Note: the PDK is modified. The flow below ran on IHP SG13G2 with a modified .lib file, in which the cells' delays, pin capacitances and power were randomly rescaled. The results are therefore not those of the original IHP SG13G2. The other PDK files (.lef, .gds, wire RC) are unchanged.

### config.mk
export PLATFORM = ihp-sg13g2
export DESIGN_NAME = alu_issue_ctrl
export DESIGN_NICKNAME = d
export VERILOG_FILES = /design/src/rtl/alu_pkg.sv /design/src/rtl/alu_settle_cnt.sv /design/src/rtl/alu_issue_ctrl.sv
export SDC_FILE = /design/constraint.sdc
export NUM_CORES = 1
export LEC_CHECK = 0
export BUFFER_PORTS_ARGS = -buffer_cell sg13g2_buf_2
export CAP_MARGIN = 30
export CORE_ASPECT_RATIO = 1.5
export CORE_MARGIN = 20
export CORE_UTILIZATION = 50
export DETAILED_ROUTE_END_ITERATION = 8
export HOLD_SLACK_MARGIN = 0.12
export LIB_FILES = /design/modified/sg13g2_stdcell_typ_1p20V_25C.lib
export MAX_ROUTING_LAYER = Metal4
export PLACE_DENSITY = 0.9
export SYNTH_ARGS = -nofsm -noshare
export SYNTH_HDL_FRONTEND = slang
export SYNTH_SLANG_ARGS = --single-unit
### constraint.sdc
create_clock -name clk -period 4.86 [get_ports clk]
set_input_delay 0.243 -clock clk [delete_from_list [all_inputs] [get_ports clk]]
set_output_delay 0.243 -clock clk [all_outputs]
set_load 0.1 [all_outputs]
### src/rtl/alu_pkg.sv
`default_nettype none
// +------------------------------------------------------------------+
// | alu_pkg : shared ALU op codes and issue-controller state type     |
// | Revision: 1.0                                                     |
// +------------------------------------------------------------------+
package alu_pkg;

  localparam logic [1:0] ALU_ADD = 2'b00;
  localparam logic [1:0] ALU_SUB = 2'b01;
  localparam logic [1:0] ALU_AND = 2'b10;
  localparam logic [1:0] ALU_OR  = 2'b11;

  typedef enum logic [1:0] {
    IDLE  = 2'd0,
    ISSUE = 2'd1,
    RESP  = 2'd2
  } issue_state_t;

endpackage
`default_nettype wire

### src/rtl/alu_settle_cnt.sv
`default_nettype none
// +------------------------------------------------------------------+
// | alu_settle_cnt : loadable down-counter with a zero flag           |
// | Revision: 1.0                                                     |
// +------------------------------------------------------------------+
module alu_settle_cnt #(
  parameter int CNT_W = 4
) (
  input  logic             clk,
  input  logic             rst,
  input  logic             load,
  input  logic [CNT_W-1:0] load_val,
  input  logic             dec,
  output logic [CNT_W-1:0] count,
  output logic             zero
);

  always_ff @(posedge clk or posedge rst) begin
    if (rst) begin
      count <= '0;
    end else if (load) begin
      count <= load_val;
    end else if (dec && (count != '0)) begin
      count <= count - CNT_W'(1);
    end
  end

  assign zero = (count == '0);

endmodule
`default_nettype wire

### src/rtl/alu_issue_ctrl.sv
`default_nettype none
// +------------------------------------------------------------------+
// | alu_issue_ctrl : request/response issue controller for the ALU    |
// | Revision: 1.0                                                     |
// +------------------------------------------------------------------+
module alu_issue_ctrl
  import alu_pkg::*;
#(
  parameter int SETTLE_CYCLES = 1,
  parameter int CNT_W         = 4
) (
  input  logic        clk,
  input  logic        rst,
  input  logic        req_valid,
  output logic        req_ready,
  input  logic [1:0]  req_op,
  input  logic [31:0] req_a,
  input  logic [31:0] req_b,
  input  logic        req_acc,
  input  logic        clr_flags,
  output logic [31:0] alu_x,
  output logic [31:0] alu_y,
  output logic [1:0]  alu_aluc,
  input  logic [31:0] alu_r,
  input  logic        alu_z,
  input  logic        alu_v,
  output logic        rsp_valid,
  input  logic        rsp_ready,
  output logic [31:0] rsp_r,
  output logic        rsp_z,
  output logic        rsp_v,
  output logic [31:0] acc,
  output logic        sticky_v
);

  localparam logic [CNT_W-1:0] SETTLE_LOAD = CNT_W'(SETTLE_CYCLES - 1);

  issue_state_t state, state_nxt;
  logic             accept;
  logic             capture;
  logic             cnt_zero;
  logic [CNT_W-1:0] cnt;
  logic             clr_pend;

  assign accept  = req_valid && req_ready;
  assign capture = (state == ISSUE) && cnt_zero;

  alu_settle_cnt #(
    .CNT_W (CNT_W)
  ) u_settle_cnt (
    .clk      (clk),
    .rst      (rst),
    .load     (accept),
    .load_val (SETTLE_LOAD),
    .dec      (state == ISSUE),
    .count    (cnt),
    .zero     (cnt_zero)
  );

  always_ff @(posedge clk or posedge rst) begin
    if (rst) begin
      state <= IDLE;
    end else begin
      state <= state_nxt;
    end
  end

  always_comb begin
    state_nxt = state;
    case (state)
      IDLE:    if (accept)    state_nxt = ISSUE;
      ISSUE:   if (cnt_zero)  state_nxt = RESP;
      RESP:    if (rsp_ready) state_nxt = IDLE;
      default:                state_nxt = IDLE;
    endcase
  end

  // Handshake flags are registered decodes of the next state, so req_ready
  // stays low throughout reset and rises on the first edge after release.
  always_ff @(posedge clk or posedge rst) begin
    if (rst) begin
      req_ready <= 1'b0;
      rsp_valid <= 1'b0;
    end else begin
      req_ready <= (state_nxt == IDLE);
      rsp_valid <= (state_nxt == RESP);
    end
  end

  always_ff @(posedge clk or posedge rst) begin
    if (rst) begin
      alu_x    <= '0;
      alu_y    <= '0;
      alu_aluc <= ALU_ADD;
    end else if (accept) begin
      alu_x    <= req_acc ? acc : req_a;
      alu_y    <= req_b;
      alu_aluc <= req_op;
    end
  end

  always_ff @(posedge clk or posedge rst) begin
    if (rst) begin
      rsp_r <= '0;
      rsp_z <= 1'b0;
      rsp_v <= 1'b0;
    end else if (capture) begin
      rsp_r <= alu_r;
      rsp_z <= alu_z;
      rsp_v <= alu_v;
    end
  end

  // A clear seen during ISSUE is held and lands at capture, overriding it.
  always_ff @(posedge clk or posedge rst) begin
    if (rst) begin
      clr_pend <= 1'b0;
      acc      <= '0;
      sticky_v <= 1'b0;
    end else begin
      if (capture) begin
        clr_pend <= 1'b0;
        if (clr_pend || clr_flags) begin
          acc      <= '0;
          sticky_v <= 1'b0;
        end else begin
          acc      <= alu_r;
          sticky_v <= sticky_v | alu_v;
        end
      end else if (state == ISSUE) begin
        if (clr_flags) clr_pend <= 1'b1;
      end else if (clr_flags) begin
        acc      <= '0;
        sticky_v <= 1'b0;
      end
    end
  end

endmodule
`default_nettype wire

### ihp-sg13g2_excerpts/config.mk
# From ihp-sg13g2/config.mk (excerpt)
# The design's config.mk overrides what is set with ?=.
export DONT_USE_CELLS += \
sg13g2_lgcp_1 \
sg13g2_sighold \
sg13g2_slgcp_1 \
sg13g2_dfrbp_2
export IO_PLACER_V ?= Metal2
export IO_PLACER_H ?= Metal3
export MIN_ROUTING_LAYER    ?= Metal2
export MAX_ROUTING_LAYER    ?= Metal5
### ihp-sg13g2_excerpts/tech.lef
# From ihp-sg13g2/lef/sg13g2_tech.lef (excerpt)
LAYER Metal2
  TYPE ROUTING ;
  DIRECTION VERTICAL ;
  PITCH 0.48 ;
  WIDTH 0.20 ;
END Metal2
LAYER Metal3
  TYPE ROUTING ;
  DIRECTION HORIZONTAL ;
  PITCH 0.42 ;
  WIDTH 0.20 ;
END Metal3
LAYER Metal4
  TYPE ROUTING ;
  DIRECTION VERTICAL ;
  PITCH 0.48 ;
  WIDTH 0.20 ;
END Metal4
LAYER Metal5
  TYPE ROUTING ;
  DIRECTION HORIZONTAL ;
  PITCH 0.42 ;
  WIDTH 0.20 ;
END Metal5
# From ihp-sg13g2/lef/sg13g2_stdcell.lef (excerpt)
SITE CoreSite
  CLASS CORE ;
  SIZE 0.48 BY 3.78 ;
END CoreSite
### ihp-sg13g2_excerpts/setRC.tcl
# From ihp-sg13g2/setRC.tcl (excerpt)
# kohm/um and pF/um, for estimates until the routed wires are extracted.
set_layer_rc -layer Metal2 -resistance 2.53519E-03 -capacitance 1.69121E-04
set_layer_rc -layer Metal3 -resistance 1.54329E-03 -capacitance 1.82832E-04
set_layer_rc -layer Metal4 -resistance 6.31424E-04 -capacitance 1.66454E-04
set_layer_rc -layer Metal5 -resistance 6.84051E-04 -capacitance 8.57431E-05
set_wire_rc -signal -resistance 2.07259E-03 -capacitance 1.73072E-04
set_wire_rc -clock -resistance 2.48603E-03 -capacitance 1.44812E-04
### ihp-sg13g2_excerpts/modified/cells.lib
/* modified .lib: these are not the original PDK's values */
/* Excerpt of the modified library that the flow read. Cells: for some kinds of gate, the type with
   the most total area after synthesis (run 1). It also covers part of the worst setup path after
   layout (run 1). Delay tables are given for some arcs of that path, cut to the rows and columns
   near its slews and loads. Of an arc's conditions, only those that set its delay on the path are
   kept. The other tables are samples, cut to their first index points. Everything else is left out.
   */
/* /design/modified/sg13g2_stdcell_typ_1p20V_25C.lib (modified) */
library (sg13g2_stdcell_typ_1p20V_25C) {
  delay_model : table_lookup;
  capacitive_load_unit (1,pf);
  leakage_power_unit : "1pW";
  time_unit : "1ns";
  voltage_unit : "1V";
  nom_voltage : 1.2;
  power_lut_template (POWER_7x7ds1) {
    variable_1 : input_transition_time;
    variable_2 : total_output_net_capacitance;
  }
  lu_table_template (TIMING_DELAY_7x7ds1) {
    variable_1 : input_net_transition;
    variable_2 : total_output_net_capacitance;
  }
  power_lut_template (passive_POWER_7x1ds1) {
    variable_1 : input_transition_time;
  }
  cell (sg13g2_a21oi_1) {
    area : 9.072;
    cell_leakage_power : 131.649;
    pin (Y) {
      direction : "output";
      function : "!((A1*A2)+B1)";
      max_capacitance : 0.3;
      timing () {
        related_pin : "A1";
        timing_sense : negative_unate;
        timing_type : combinational;
        cell_rise (TIMING_DELAY_7x7ds1) {
          index_1 ("0.0186, 0.0966");
          index_2 ("0.001, 0.0234, 0.039");
          values ( \
            "0.0417501, 0.159046, 0.239175", \
            "0.0646565, 0.187934, 0.268441" \
          );
        }
      }
    }
    pin (A1) {
      direction : "input";
      capacitance : 0.00349615;
    }
    pin (A2) {
      direction : "input";
      capacitance : 0.00353741;
    }
    pin (B1) {
      direction : "input";
      capacitance : 0.00333882;
    }
  }
  cell (sg13g2_buf_1) {
    area : 7.2576;
    cell_leakage_power : 114.73;
    pin (X) {
      direction : "output";
      function : "A";
      max_capacitance : 0.3;
    }
    pin (A) {
      direction : "input";
      capacitance : 0.00344035;
    }
  }
  cell (sg13g2_buf_2) {
    area : 9.072;
    pin (X) {
      direction : "output";
      function : "A";
      max_capacitance : 0.6;
      timing () {
        related_pin : "A";
        timing_sense : positive_unate;
        timing_type : combinational;
        cell_fall (TIMING_DELAY_7x7ds1) {
          index_1 ("0.0186, 0.0966");
          index_2 ("0.001, 0.0468, 0.078");
          values ( \
            "0.0549429, 0.110311, 0.141935", \
            "0.0875958, 0.144134, 0.175835" \
          );
        }
      }
    }
    pin (A) {
      direction : "input";
      capacitance : 0.00398128;
    }
  }
  cell (sg13g2_dfrbpq_1) {
    area : 48.9888;
    cell_leakage_power : 571.778;
    pin (Q) {
      direction : "output";
      function : "IQ";
      max_capacitance : 0.3;
      timing () {
        related_pin : "CLK";
        timing_sense : non_unate;
        timing_type : rising_edge;
        cell_rise (TIMING_DELAY_7x7ds1) {
          index_1 ("0.0186, 0.0966, 0.174");
          index_2 ("0.001, 0.0234, 0.039");
          values ( \
            "0.123486, 0.175029, 0.209249", \
            "0.153168, 0.205165, 0.239476", \
            "0.173446, 0.225348, 0.25965" \
          );
        }
      }
    }
    pin (CLK) {
      direction : "input";
      capacitance : 0.00326822;
      internal_power () {
        rise_power (passive_POWER_7x1ds1) {
          index_1 ("0.0186, 0.0966, 0.174");
          values ( \
            "0.00938978, 0.00906142, 0.00908386" \
          );
        }
      }
    }
    pin (D) {
      direction : "input";
      capacitance : 0.00167515;
    }
    pin (RESET_B) {
      direction : "input";
      capacitance : 0.00600226;
    }
    ff (IQ,IQN) {
      clear : "RESET_B'";
      clocked_on : "CLK";
      next_state : "D";
    }
  }
  cell (sg13g2_dlygate4sd3_1) {
    area : 16.3296;
    pin (X) {
      direction : "output";
      function : "A";
      max_capacitance : 0.3;
      timing () {
        related_pin : "A";
        timing_sense : positive_unate;
        timing_type : combinational;
        cell_fall (TIMING_DELAY_7x7ds1) {
          index_1 ("0.0186, 0.0966");
          index_2 ("0.001, 0.0234");
          values ( \
            "0.323037, 0.393347", \
            "0.361868, 0.432156" \
          );
        }
      }
    }
    pin (A) {
      direction : "input";
      capacitance : 0.00228266;
    }
  }
  cell (sg13g2_inv_1) {
    area : 5.4432;
    cell_leakage_power : 75.6038;
    pin (Y) {
      direction : "output";
      function : "!(A)";
      max_capacitance : 0.3;
      timing () {
        related_pin : "A";
        timing_sense : negative_unate;
        timing_type : combinational;
        cell_rise (TIMING_DELAY_7x7ds1) {
          index_1 ("0.0186, 0.0966");
          index_2 ("0.001, 0.0234");
          values ( \
            "0.0232381, 0.0959335", \
            "0.0450117, 0.143938" \
          );
        }
      }
    }
    pin (A) {
      direction : "input";
      capacitance : 0.00306817;
    }
  }
  cell (sg13g2_mux2_1) {
    area : 18.144;
    cell_leakage_power : 172.437;
    pin (X) {
      direction : "output";
      function : "(!S*A0)+(S*A1)";
      max_capacitance : 0.3;
      timing () {
        related_pin : "A0";
        timing_sense : positive_unate;
        timing_type : combinational;
        cell_rise (TIMING_DELAY_7x7ds1) {
          index_1 ("0.0186, 0.0966, 0.174");
          index_2 ("0.001, 0.0234");
          values ( \
            "0.0513233, 0.0972002", \
            "0.0743939, 0.120487", \
            "0.0900933, 0.136767" \
          );
        }
      }
    }
    pin (A0) {
      direction : "input";
      capacitance : 0.00358691;
    }
    pin (A1) {
      direction : "input";
      capacitance : 0.00372115;
    }
    pin (S) {
      direction : "input";
      capacitance : 0.0065149;
    }
  }
  cell (sg13g2_nand2_1) {
    area : 7.2576;
    cell_leakage_power : 78.8082;
    pin (Y) {
      direction : "output";
      function : "!(A*B)";
      max_capacitance : 0.3;
      timing () {
        related_pin : "A";
        timing_sense : negative_unate;
        timing_type : combinational;
        cell_rise (TIMING_DELAY_7x7ds1) {
          index_1 ("0.0186, 0.0966, 0.174");
          index_2 ("0.0234, 0.039");
          values ( \
            "0.0625394, 0.0936691", \
            "0.0932494, 0.12549", \
            "0.117582, 0.153672" \
          );
        }
      }
      timing () {
        related_pin : "B";
        timing_sense : negative_unate;
        timing_type : combinational;
        cell_fall (TIMING_DELAY_7x7ds1) {
          index_1 ("0.0186, 0.0966, 0.174, 0.3294");
          index_2 ("0.001, 0.0234");
          values ( \
            "0.0252438, 0.092286", \
            "0.04298, 0.118843", \
            "0.0532593, 0.141378", \
            "0.0664798, 0.178262" \
          );
        }
      }
      internal_power () {
        related_pin : "B";
        rise_power (POWER_7x7ds1) {
          index_1 ("0.0186, 0.0966");
          index_2 ("0.001, 0.0234, 0.039");
          values ( \
            "0.00195651, 0.00210449, 0.00207974", \
            "0.0018035, 0.00196796, 0.00197317" \
          );
        }
      }
    }
    pin (A) {
      direction : "input";
      capacitance : 0.00441547;
    }
    pin (B) {
      direction : "input";
      capacitance : 0.00455652;
    }
  }
  cell (sg13g2_nor2b_1) {
    area : 9.072;
    cell_leakage_power : 104.206;
    pin (Y) {
      direction : "output";
      function : "!(A+!B_N)";
      max_capacitance : 0.3;
      timing () {
        related_pin : "A";
        timing_sense : negative_unate;
        timing_type : combinational;
        cell_rise (TIMING_DELAY_7x7ds1) {
          index_1 ("0.0186, 0.0966");
          index_2 ("0.001, 0.0234, 0.039");
          values ( \
            "0.0279044, 0.13279, 0.204022", \
            "0.0460207, 0.160654, 0.231978" \
          );
        }
      }
    }
    pin (A) {
      direction : "input";
      capacitance : 0.00423905;
    }
    pin (B_N) {
      direction : "input";
      capacitance : 0.0032856;
    }
  }
  cell (sg13g2_o21ai_1) {
    area : 9.072;
    cell_leakage_power : 115.242;
    pin (Y) {
      direction : "output";
      function : "!((A1+A2)*B1)";
      max_capacitance : 0.3;
      timing () {
        related_pin : "B1";
        timing_sense : negative_unate;
        timing_type : combinational;
        when : "(!A1 * A2)";
        cell_rise (TIMING_DELAY_7x7ds1) {
          index_1 ("0.0186, 0.0966, 0.174");
          index_2 ("0.001, 0.0234, 0.039");
          values ( \
            "0.0217554, 0.0862063, 0.129605", \
            "0.0414934, 0.122222, 0.166565", \
            "0.0518852, 0.152263, 0.200238" \
          );
        }
      }
      internal_power () {
        related_pin : "B1";
        rise_power (POWER_7x7ds1) {
          index_1 ("0.0186, 0.0966, 0.174");
          index_2 ("0.001, 0.0234");
          values ( \
            "0.001519, 0.00197964", \
            "0.00138144, 0.00176794", \
            "0.00151444, 0.00163819" \
          );
        }
      }
    }
    pin (A1) {
      direction : "input";
      capacitance : 0.0047876;
    }
    pin (A2) {
      direction : "input";
      capacitance : 0.00474365;
    }
    pin (B1) {
      direction : "input";
      capacitance : 0.00455767;
    }
  }
  cell (sg13g2_or4_1) {
    area : 14.5152;
    cell_leakage_power : 167.547;
    pin (X) {
      direction : "output";
      function : "(A+B+C+D)";
      max_capacitance : 0.3;
      timing () {
        related_pin : "A";
        timing_sense : positive_unate;
        timing_type : combinational;
        cell_rise (TIMING_DELAY_7x7ds1) {
          index_1 ("0.0186, 0.0966");
          index_2 ("0.001, 0.0234");
          values ( \
            "0.051338, 0.104265", \
            "0.0840788, 0.13689" \
          );
        }
      }
    }
    pin (A) {
      direction : "input";
      capacitance : 0.00297603;
    }
    pin (B) {
      direction : "input";
      capacitance : 0.00287172;
    }
    pin (C) {
      direction : "input";
      capacitance : 0.00283405;
    }
    pin (D) {
      direction : "input";
      capacitance : 0.00273963;
    }
  }
}
The following results are with the modified .lib, not the original.
### Cells and area after synthesis (run 1), for the excerpt's cell types

Cells by type
* dfrbpq_1: number 141, area 6907.4 sq um
* o21ai_1: number 100, area 907.2 sq um
* nand2_1: number 101, area 733.0 sq um
* mux2_1: number 37, area 671.3 sq um
* a21oi_1: number 39, area 353.8 sq um
* nor2b_1: number 34, area 308.4 sq um
* inv_1: number 34, area 185.1 sq um
* buf_1: number 18, area 130.6 sq um
* buf_2: number 12, area 108.9 sq um
* or4_1: number 1, area 14.5 sq um
* types not in the excerpt (10): number 18, area 195.9 sq um
* total: number 535, area 10516.2 sq um

### Slew, load and delay along the final worst setup path (run 1)

Loads are pin plus wire capacitance. Wire resistance can move a delay away from a plain table lookup.

* path kind: input -> register
* arrival at the input port: 0.2430 ns

Arc by arc
* dlygate4sd3_1: arc A->X, transitions fall->fall, input wire delay 0.0000 ns, input transition 0.0001 ns, load capacitance 0.0050 pF, cell delay 0.3263 ns
* buf_2: arc A->X, transitions fall->fall, input wire delay 0.0000 ns, input transition 0.0381 ns, load capacitance 0.0234 pF, cell delay 0.0901 ns
* nand2_1: arc A->Y, transitions fall->rise, input wire delay 0.0003 ns, input transition 0.0430 ns, load capacitance 0.0245 pF, cell delay 0.0741 ns
* buf_1: arc A->X, transitions rise->rise, input wire delay 0.0004 ns, input transition 0.0820 ns, load capacitance 0.0520 pF, cell delay 0.1994 ns
* buf_1: arc A->X, transitions rise->rise, input wire delay 0.0015 ns, input transition 0.1946 ns, load capacitance 0.0518 pF, cell delay 0.2283 ns
* buf_1: arc A->X, transitions rise->rise, input wire delay 0.0009 ns, input transition 0.1942 ns, load capacitance 0.0487 pF, cell delay 0.2207 ns
* buf_1: arc A->X, transitions rise->rise, input wire delay 0.0002 ns, input transition 0.1830 ns, load capacitance 0.0500 pF, cell delay 0.2218 ns
* buf_1: arc A->X, transitions rise->rise, input wire delay 0.0003 ns, input transition 0.1876 ns, load capacitance 0.0455 pF, cell delay 0.2116 ns
* nand2_1: arc B->Y, transitions rise->fall, input wire delay 0.0004 ns, input transition 0.1716 ns, load capacitance 0.0049 pF, cell delay 0.0682 ns
* o21ai_1: arc B1->Y, transitions fall->rise, input wire delay 0.0000 ns, input transition 0.0403 ns, load capacitance 0.0095 pF, cell delay 0.0535 ns

* arrival: 1.9412 ns
* data required time: 5.1415 ns
* slack: 3.2003 ns

The following results are with the modified .lib, not the original.
==> flow_summary.toml, run 1 <==
[synth]
yosysMostFrequentCell = "dfrbpq_1"
syn_inst = 535
avgSynthCellArea_sq_um = 19.7
ys_ff_latch = 141
synthXorXnorAreaFrac_pct = 0
synth_simple_gate_area_share_pct = 11.3
yosys_warnings = 1
syn_area_sq_um = 10500
synth.mux.area_fraction_pct = 6.38
ys_top_cells_by_count = "dfrbpq_1, nand2_1, o21ai_1"
ys.flop_type = "dfrbpq_1"
syn_nets = 641
synth_comb_area_leader = "compound AO/OA/AOI/OAI gates"
synth_top_area_share_pct = 65.7
synth.distinct_cells = 20
synth_compound_area_share_pct = 12.2
synth_area_leaders = "dfrbpq_1, o21ai_1, nand2_1"
yosysSeqAreaShare_pct = 65.7
synth_top_area_cell = "dfrbpq_1"

[power]
clkPwrFrac_pct = 24.7
p_leak_nw = 490
p_per_area_nw_per_um2 = 386
p_seq_share_pct = 34.0
swShare_pct = 46.2
irDropWorstVdd_uv = 6310
pwr-share-comb_pct = 41.3
p_int_mw = 3.36
p_sw_mw = 2.89

[floorplanning]
rows = 46
core_area_sq_um = 20500
pin_count = 241
die_w_um = 158
taps = 0
start_util_pct = 51.2
dieArea_sq_um = 34500
die_h_um = 218

[clocking]
numCtsBuffers = 49
cts_max_path_buffers = 3
postCtsResizedCells = 0
clk_latency_ns = 0.40
path_clk_slew_ns = 0.03
tritoncts = "done"
cts.htree.levels = 5
cts_num_sinks = 141
clockRootBuffer = "buf_8"

[sta]
rsz0062_at_grt = "false"
fin_crit_ns = 1.66
final_hold_viol_count = 0
fin_crit_sh_pct = 34.2
max_freq_mhz = 603
fin_tns_setup_ns = 0
worst_slew_pin_slew_ns = 0.369
drv_fanout = 1
slew_viol_final = 0
finalSetupViolations = 0
fin_worst_skew_ns = 0.0175
relSlewSlack_pct = 85.3

[drt]
wl_mm = 33.9
drt_iter0_drc = 468
drtAntennaViolNets = 0
drcViolationCount = 0
post_drt_via_cell_ratio = 6.17
wl_per_cell_um = 34.9
first_pass_iters = 5
route.vias.total = 6005

[hold_path]
hold_class = "input port to asynchronous set/reset pin"

[worst_setup_path]
start_kind = "input port"
required_ns = 5.14
path_class = "input port to flop"
critPathLaunch = "req_valid"
timing.rr.start = "req_ready"
path_max_fanout = 8
critPathArrivalTime_ns = 1.94
crit_path_end_kind = "flop"

[status]
outcome = "complete, but fails checks"
violations = "fanout limit"

[job]
cap_violations = 0

[final_layout]
synthToLayoutAreaGrowth_pct = 54.2
diodes = 0
drive_gt1_share_pct = 29.9
fillers = 687
design_area_sq_um = 16200
fin_nets = 1068

[global_route]
grtUsageTotal_pct = 18.3
grt_pass1_vias = 5835
antenna_found_initial = 0
grt_max_degree = 17
grt_pass1_wl_mm = 49.4
grt-ovfl-total = 0

[placement]
io_buffers = 240
place_congestion = 0.748
dpl_cell_area_sq_um = 12900
dp_hpwl_mm = 21.0
==> worst paths after layout <==
check | to | slack, ns | cells past startpoint
setup / recovery | alu_x[19] | 3.20 | 10
hold / removal | acc[0] | 0.22 | 2
setup reg to reg | alu_x[19] | 3.29 | 8
hold reg to reg | alu_x[1] | 0.23 | 2
max in group asynchronous | rsp_r[20] | 3.53 | 7
min in group clk | alu_x[1] | 0.23 | 2
==> critical path: stages <==
cell and delay (ns):
dlygate4sd3_1 0.33, buf_2 0.09, nand2_1 0.07, buf_1 0.20
buf_1 0.23, buf_1 0.22, buf_1 0.22, buf_1 0.21
nand2_1 0.07, o21ai_1 0.05
==> placed cells by master (no fill, tap or decap), drive strengths merged <==
cell / Yosys / layout
nor2: 4 / 4
nand2b: 2 / 2
nor2b: 34 / 34
a21oi: 39 / 39
o21ai: 100 / 100
buf: 33 / 363
nand3: 1 / 1
inv: 34 / 34
nor4: 2 / 2
mux2: 37 / 37
dlygate4sd3: 0 / 108
dfrbpq: 141 / 141
nand3b: 1 / 1
or4: 1 / 1
a22oi: 2 / 2
nand2: 102 / 102
nor3: 2 / 2
==> power by group through the flow <==
stage | logic, mW | registers (mW) | clock network [mW]
floorplan | 0.437 | 3.58 | 0
global placement | 2.44 | 2.09 | 0
detailed placement | 2.47 | 2.10 | 0
global route | 2.67 | 2.15 | 1.60
finish | 2.58 | 2.12 | 1.55
CTS | 2.54 | 2.10 | 1.52
==> cell type report <==
class                           count  area [sq um]  share of cell area (%)
Clock buffer                       62          1600                    9.86
Inverter                           34           185                    1.14
Multi-Input combinational cell    327          3140                    19.4
Sequential cell                   141          6910                    42.6
Timing Repair Buffer              409          4380                    27.0
==> sequential cells by signal (all words and copies together), names as in the netlist, 2 cells and up <==
register and flops:
acc 32, alu_x 32, alu_y 32, rsp_r 32, u_settle_cnt.count 4, alu_aluc 2
==> repair_timing <==
item / in CTS / in global routing
endpoints found under the setup margin: 0 / 0
hold buffers: 108 / 0
setup buffers: 0 / 0
endpoints found under the hold margin: 139 / 0
==> routing by layer <==
layer	up-vias	global-route usage, %	wire length, um
Metal4	0	1.23	2530
Metal2	2913	38.4	19200
Metal3	329	16.0	12100
Metal5	-	-	0
Metal1	2763	-	-
==> logic make-up after synthesis <==
kind of cell | after synthesis
AOI/OAI and AO/OA | 141
buffers and inverters | 67
DFF | 141
muxes | 37
and+or+nand+nor | 149
==> metrics by stage <==
step	power (mW)	hold WS [ns]	cells	setup WS, ns	utilization, %
after floorplan	4.01	0.218	535	1.37	-
after global placement	4.53	0.221	803	3.23	62.6
after detailed placement	4.58	0.223	803	3.18	62.6
after CTS	6.17	0.216	973	3.27	79.0
after global routing	6.42	0.208	973	3.11	79.0
final	6.25	0.224	973	3.20	79.0
Note: power is estimated with default switching activity, not from simulation.
==> run 2, diff against run 1 <==
--- a/config.mk
+++ b/config.mk
@@ -9,12 +9,12 @@
 export CAP_MARGIN = 30
 export CORE_ASPECT_RATIO = 1.5
 export CORE_MARGIN = 20
-export CORE_UTILIZATION = 50
+export CORE_UTILIZATION = 45
 export DETAILED_ROUTE_END_ITERATION = 8
 export HOLD_SLACK_MARGIN = 0.12
 export LIB_FILES = /design/modified/sg13g2_stdcell_typ_1p20V_25C.lib
 export MAX_ROUTING_LAYER = Metal4
-export PLACE_DENSITY = 0.9
+export PLACE_DENSITY = 0.86
 export SYNTH_ARGS = -nofsm -noshare
 export SYNTH_HDL_FRONTEND = slang
 export SYNTH_SLANG_ARGS = --single-unit
==> constraint.sdc (replaced) <==
create_clock -name clk -period 1.5 [get_ports clk]
set_input_delay 0.075 -clock clk [delete_from_list [all_inputs] [get_ports clk]]
set_output_delay 0.075 -clock clk [all_outputs]
set_load 0.1 [all_outputs]
The following results are with the modified .lib, not the original.
==> flow_summary.toml, run 2 (synthesis gave the netlist of run 1 again) <==
[worst_setup_path]
start_kind = "flop"
required_ns = 1.79
crit_path_end_kind = "flop"
critPathSlowestCell = "dlygate4sd3_1"
critPathArrivalTime_ns = 1.69
crit_path_cell_trace = "nor4_2, nand2_2, buf_4, buf_1, o21ai_1, dlygate4sd3_1"
timing.rr.start = "u_settle_cnt.count[0]"
path_class = "flop to flop"
critPathMaxStageDelay_ns = 0.34
ff2ff_setup_slack_ns = 0.10
path_max_fanout = 8
reg2reg_to = "sticky_v"
r2r_cells = 6

[placement]
place_congestion = 0.735
post-place-ws_ns = 0.406
dp_cells = 823
dpl_cell_area_sq_um = 13100
dp_hpwl_mm = 21.2
io_buffers = 240

[drt]
drtAntennaViolNets = 0
wl_mm = 32.4
maxUsedRoutingLayer = "Metal4"
wl_metal2_mm = 17.7
first_pass_iters = 4
wl_per_cell_um = 32.0
post_drt_via_cell_ratio = 5.85
drcViolationCount = 0
dr_wl_metal4_mm = 2.67
route.vias.total = 5921
drt_iter0_drc = 384
metal3WireLength_mm = 12.0

[sta]
whs_ns = 0.163
fin_crit_ns = 1.40
rsz0062_at_grt = "false"
fin_crit_sh_pct = 93.2
worst_slew_pin_slew_ns = 0.249
max_freq_mhz = 715
slew_viol_final = 0
worst_slack_ns = 0.102
final_hold_viol_count = 0
fin_worst_skew_ns = 0.00919
finalSetupViolations = 0
drv_fanout = 1
relSlewSlack_pct = 90.1
fin_tns_setup_ns = 0

[floorplanning]
rows = 48
start_util_pct = 46.6
taps = 0
pin_count = 241
die_w_um = 165
core_area_sq_um = 22600
die_h_um = 227
dieArea_sq_um = 37500

[power]
finalPower_mw = 20.2
irDropWorstVdd_uv = 16100
p_per_area_nw_per_um2 = 1210
p_leak_nw = 606

[clocking]
tritoncts = "done"
path_clk_slew_ns = 0.03
postCtsResizedCells = 0
cts.htree.levels = 5
cts_max_path_buffers = 3
numCtsBuffers = 49
cts_num_sinks = 141
clockRootBuffer = "buf_8"
clk_latency_ns = 0.39

[final_layout]
synthToLayoutAreaGrowth_pct = 59.2
design_area_sq_um = 16700
diodes = 0
final_common_cell = "buf_2"
mostFrequentLayoutCells = "buf_2, dfrbpq_1, dlygate4sd3_1"
fin_nets = 1108
instances_no_fill = 1013
drive_gt1_share_pct = 30.0
postLayoutCoreUtil_pct = 74.2

[global_route]
grt-ovfl-total = 0
grtUsageTotal_pct = 15.8
antenna_found_initial = 0
grt_pass1_wl_mm = 46.6
grt_pass1_vias = 5855
grt_max_degree = 17

[hold_path]
hold_class = "input port to flop"
hold-path-cell-count = 3
hold_start = "req_b[4]"
min_to = "alu_y[4]"

[status]
outcome = "complete, but fails checks"
violations = "fanout limit"

[job]
cap_violations = 0
-- run 2: cell types whose count changed in the layout (fill, tap and decap cells not counted), sizes merged --
cell         before  now
dlygate4sd3     108  128
buf             363  383
-- run 2: worst max-delay path by stage --
stage          endpoint                  start  slack (ns)
6_report       sticky_v  u_settle_cnt.count[0]        0.10
5_1_grt        sticky_v  u_settle_cnt.count[0]       0.005
4_1_cts        sticky_v  u_settle_cnt.count[0]        0.11
3_5_place_dp    acc[10]  u_settle_cnt.count[0]        0.41
3_3_place_gp    acc[13]  u_settle_cnt.count[0]        0.45
2_1_floorplan    acc[0]              rsp_valid        0.41
-- run 2: worst max-delay path, delay by kind of cell (launching register included) --
family	cells	cell delay, ns
compound gates	1	0.10
flops	1	0.19
buf+inv	3	0.59
simple gates	2	0.42
-- run 2: power by group --
part,internal [mW],switching [mW]
logic,1.72,6.74
clock network,3.21,1.73
registers,6.08,0.751
-- run 2: area by class of cell --
cell class	count	area, sq um
repair buffers	449	4900
multi-input cells	327	3140
inverters	34	191
flip-flops and latches	141	6910
clock buffers	62	1600
fillers	820	5820
-- run 2: per-layer routing --
layer / up-vias / track usage (%)
Metal1: 2854 / -
Metal2: 2759 / 31.5
Metal5: - / -
Metal3: 308 / 14.6
Metal4: 0 / 1.69
-- run 2: what timing repair did --
action / in CTS / in global routing
hold buffers: 128 / 0
endpoints found under the hold margin: 155 / 0
endpoints found under the setup margin: 0 / 0
setup buffers: 0 / 0
==> run 3, diff against run 2 <==
==> constraint.sdc (replaced) <==
create_clock -name clk -period 1.1 [get_ports clk]
set_input_delay 0.055 -clock clk [delete_from_list [all_inputs] [get_ports clk]]
set_output_delay 0.055 -clock clk [all_outputs]
set_load 0.1 [all_outputs]
The following results are with the modified .lib, not the original.
==> flow_summary.toml, run 3 (synthesis gave the netlist of run 1 again) <==
[status]
outcome = "complete, but fails checks"
violations = "fanout limit, setup timing"

[final_layout]
postLayoutCoreUtil_pct = 76.0
diodes = 0
fin_nets = 1130
final_common_cell = "buf_2"
synthToLayoutAreaGrowth_pct = 63.0
mostFrequentLayoutCells = "buf_2, dfrbpq_1, dlygate4sd3_1"
fillers = 808
multi_input_area_sq_um = 3150
drive_gt1_share_pct = 31.6
regArea_sq_um = 6910

[sta]
worst_slew_pin_slew_ns = 0.253
fin_crit_ns = 1.15
fin_worst_skew_ns = 0.0143
drv_fanout = 1
relSlewSlack_pct = 89.9
final_hold_viol_count = 0
fin_crit_sh_pct = 105
whs_ns = 0.147
max_freq_mhz = 867
slew_viol_final = 0
worst_slack_ns = -0.0540
rsz0062_at_grt = "true"
finalSetupViolations = 1
fin_tns_setup_ns = -0.0540

[drt]
wl_metal2_mm = 19.9
drtAntennaViolNets = 0
route.vias.total = 6243
wl_per_cell_um = 34.0
dr_wl_metal4_mm = 2.73
first_pass_iters = 4
metal3WireLength_mm = 12.6
maxUsedRoutingLayer = "Metal4"
wl_mm = 35.2
drcViolationCount = 0
drt_iter0_drc = 517
post_drt_via_cell_ratio = 6.03

[power]
p_sw_mw = 12.9
clkPwrFrac_pct = 24.5
p_seq_share_pct = 33.3
pwr-share-comb_pct = 42.2
finalPower_mw = 28.0
irDropWorstVdd_uv = 26600
p_int_mw = 15.1
p_leak_nw = 586
p_per_area_nw_per_um2 = 1630
swShare_pct = 45.9

[worst_setup_path]
start_kind = "input port"
crit_family = "buffers and inverters"
path_class = "input port to flop"
crit_buf_inv = 4
crit_path_cell_trace = "dlygate4sd3_1, buf_2, nor2b_1, dlygate4sd3_1, a21oi_1, dlygate4sd3_1, o21ai_1"
critPathMaxStageDelay_ns = 0.36
critPathArrivalTime_ns = 1.43
critPathSlowestCell = "dlygate4sd3_1"
required_ns = 1.38
crit_top_cell = "dlygate4sd3_1"
path_max_fanout = 1
crit_path_end_kind = "flop"

[clocking]
postCtsSetupBuffers = 0
path_clk_slew_ns = 0.03
cts_max_path_buffers = 3
clockRootBuffer = "buf_8"
tritoncts = "done"
cts.htree.levels = 5
clk_latency_ns = 0.39
cts_num_sinks = 141
numCtsBuffers = 49

[job]
cap_violations = 0

[global_route]
grt_max_degree = 17
grtUsageTotal_pct = 15.9
antenna_found_initial = 0
grt_pass1_wl_mm = 46.9
grt_pass1_vias = 5764
grt-ovfl-total = 0

[hold_path]
hold_class = "input port to flop"

[placement]
dp_hpwl_mm = 21.6
io_buffers = 240
place_congestion = 0.730
post-place-ws_ns = -0.0590

[floorplanning]
die_h_um = 227
dieArea_sq_um = 37500
rows = 48
core_area_sq_um = 22600
start_util_pct = 46.6
die_w_um = 165
pin_count = 241
taps = 0
-- run 3: final timing paths --
path	startpoint	depth (start not counted)	slack (ns)	endpoint
setup / recovery	req_a[31]	7	-0.05	alu_x[31]
hold / removal	req_b[7]	3	0.15	alu_y[7]
setup reg to reg	req_ready	5	0.05	alu_y[21]
hold reg to reg	alu_x[4]	2	0.23	alu_x[4]
max in group asynchronous	rst	6	0.32	acc[3]
min in group asynchronous	rst	4	0.38	rsp_r[4]
-- run 3: per-stage QoR --
step,cell area [sq um],instances
after floorplan,10500,535
after global placement,13200,829
after detailed placement,13200,832
after CTS,16700,1008
after global routing,17100,1035
final,17100,1035
-- run 3: layout make-up --
class | count | area share [%]
clock buffer | 62 | 9.32
sequential | 141 | 40.3
multi-input combinational | 327 | 18.4
timing repair buffer | 471 | 30.9
inverter | 34 | 1.11
-- run 3: worst min-delay path: cells and delay by family --
kind     cells  cell delay, ns
mux          1            0.05
buf+inv      2            0.37
-- run 3: timing repair --
item,4_1_cts,5_1_grt
hold buffers,114,27
pin swaps,0,1
setup endpoints to repair,8,24
gates resized for setup,1,6
endpoints found under the hold margin,168,29
-- run 3: metal layers --
layer | up-vias | GRT usage (%)
Metal1 | 2889 | -
Metal2 | 3013 | 32.7
Metal3 | 341 | 14.7
Metal4 | 0 | 0.810
Metal5 | - | -
-- run 3: power groups by stage --
stage                     clock network [mW]  logic (mW)  registers [mW]
final                                   6.85        11.8            9.34
after global routing                    7.11        12.2            9.48
after CTS                               6.75        11.5            9.22
after detailed placement                   0        11.2            9.24
after global placement                     0        11.1            9.18
after floorplan                            0        1.93            15.7
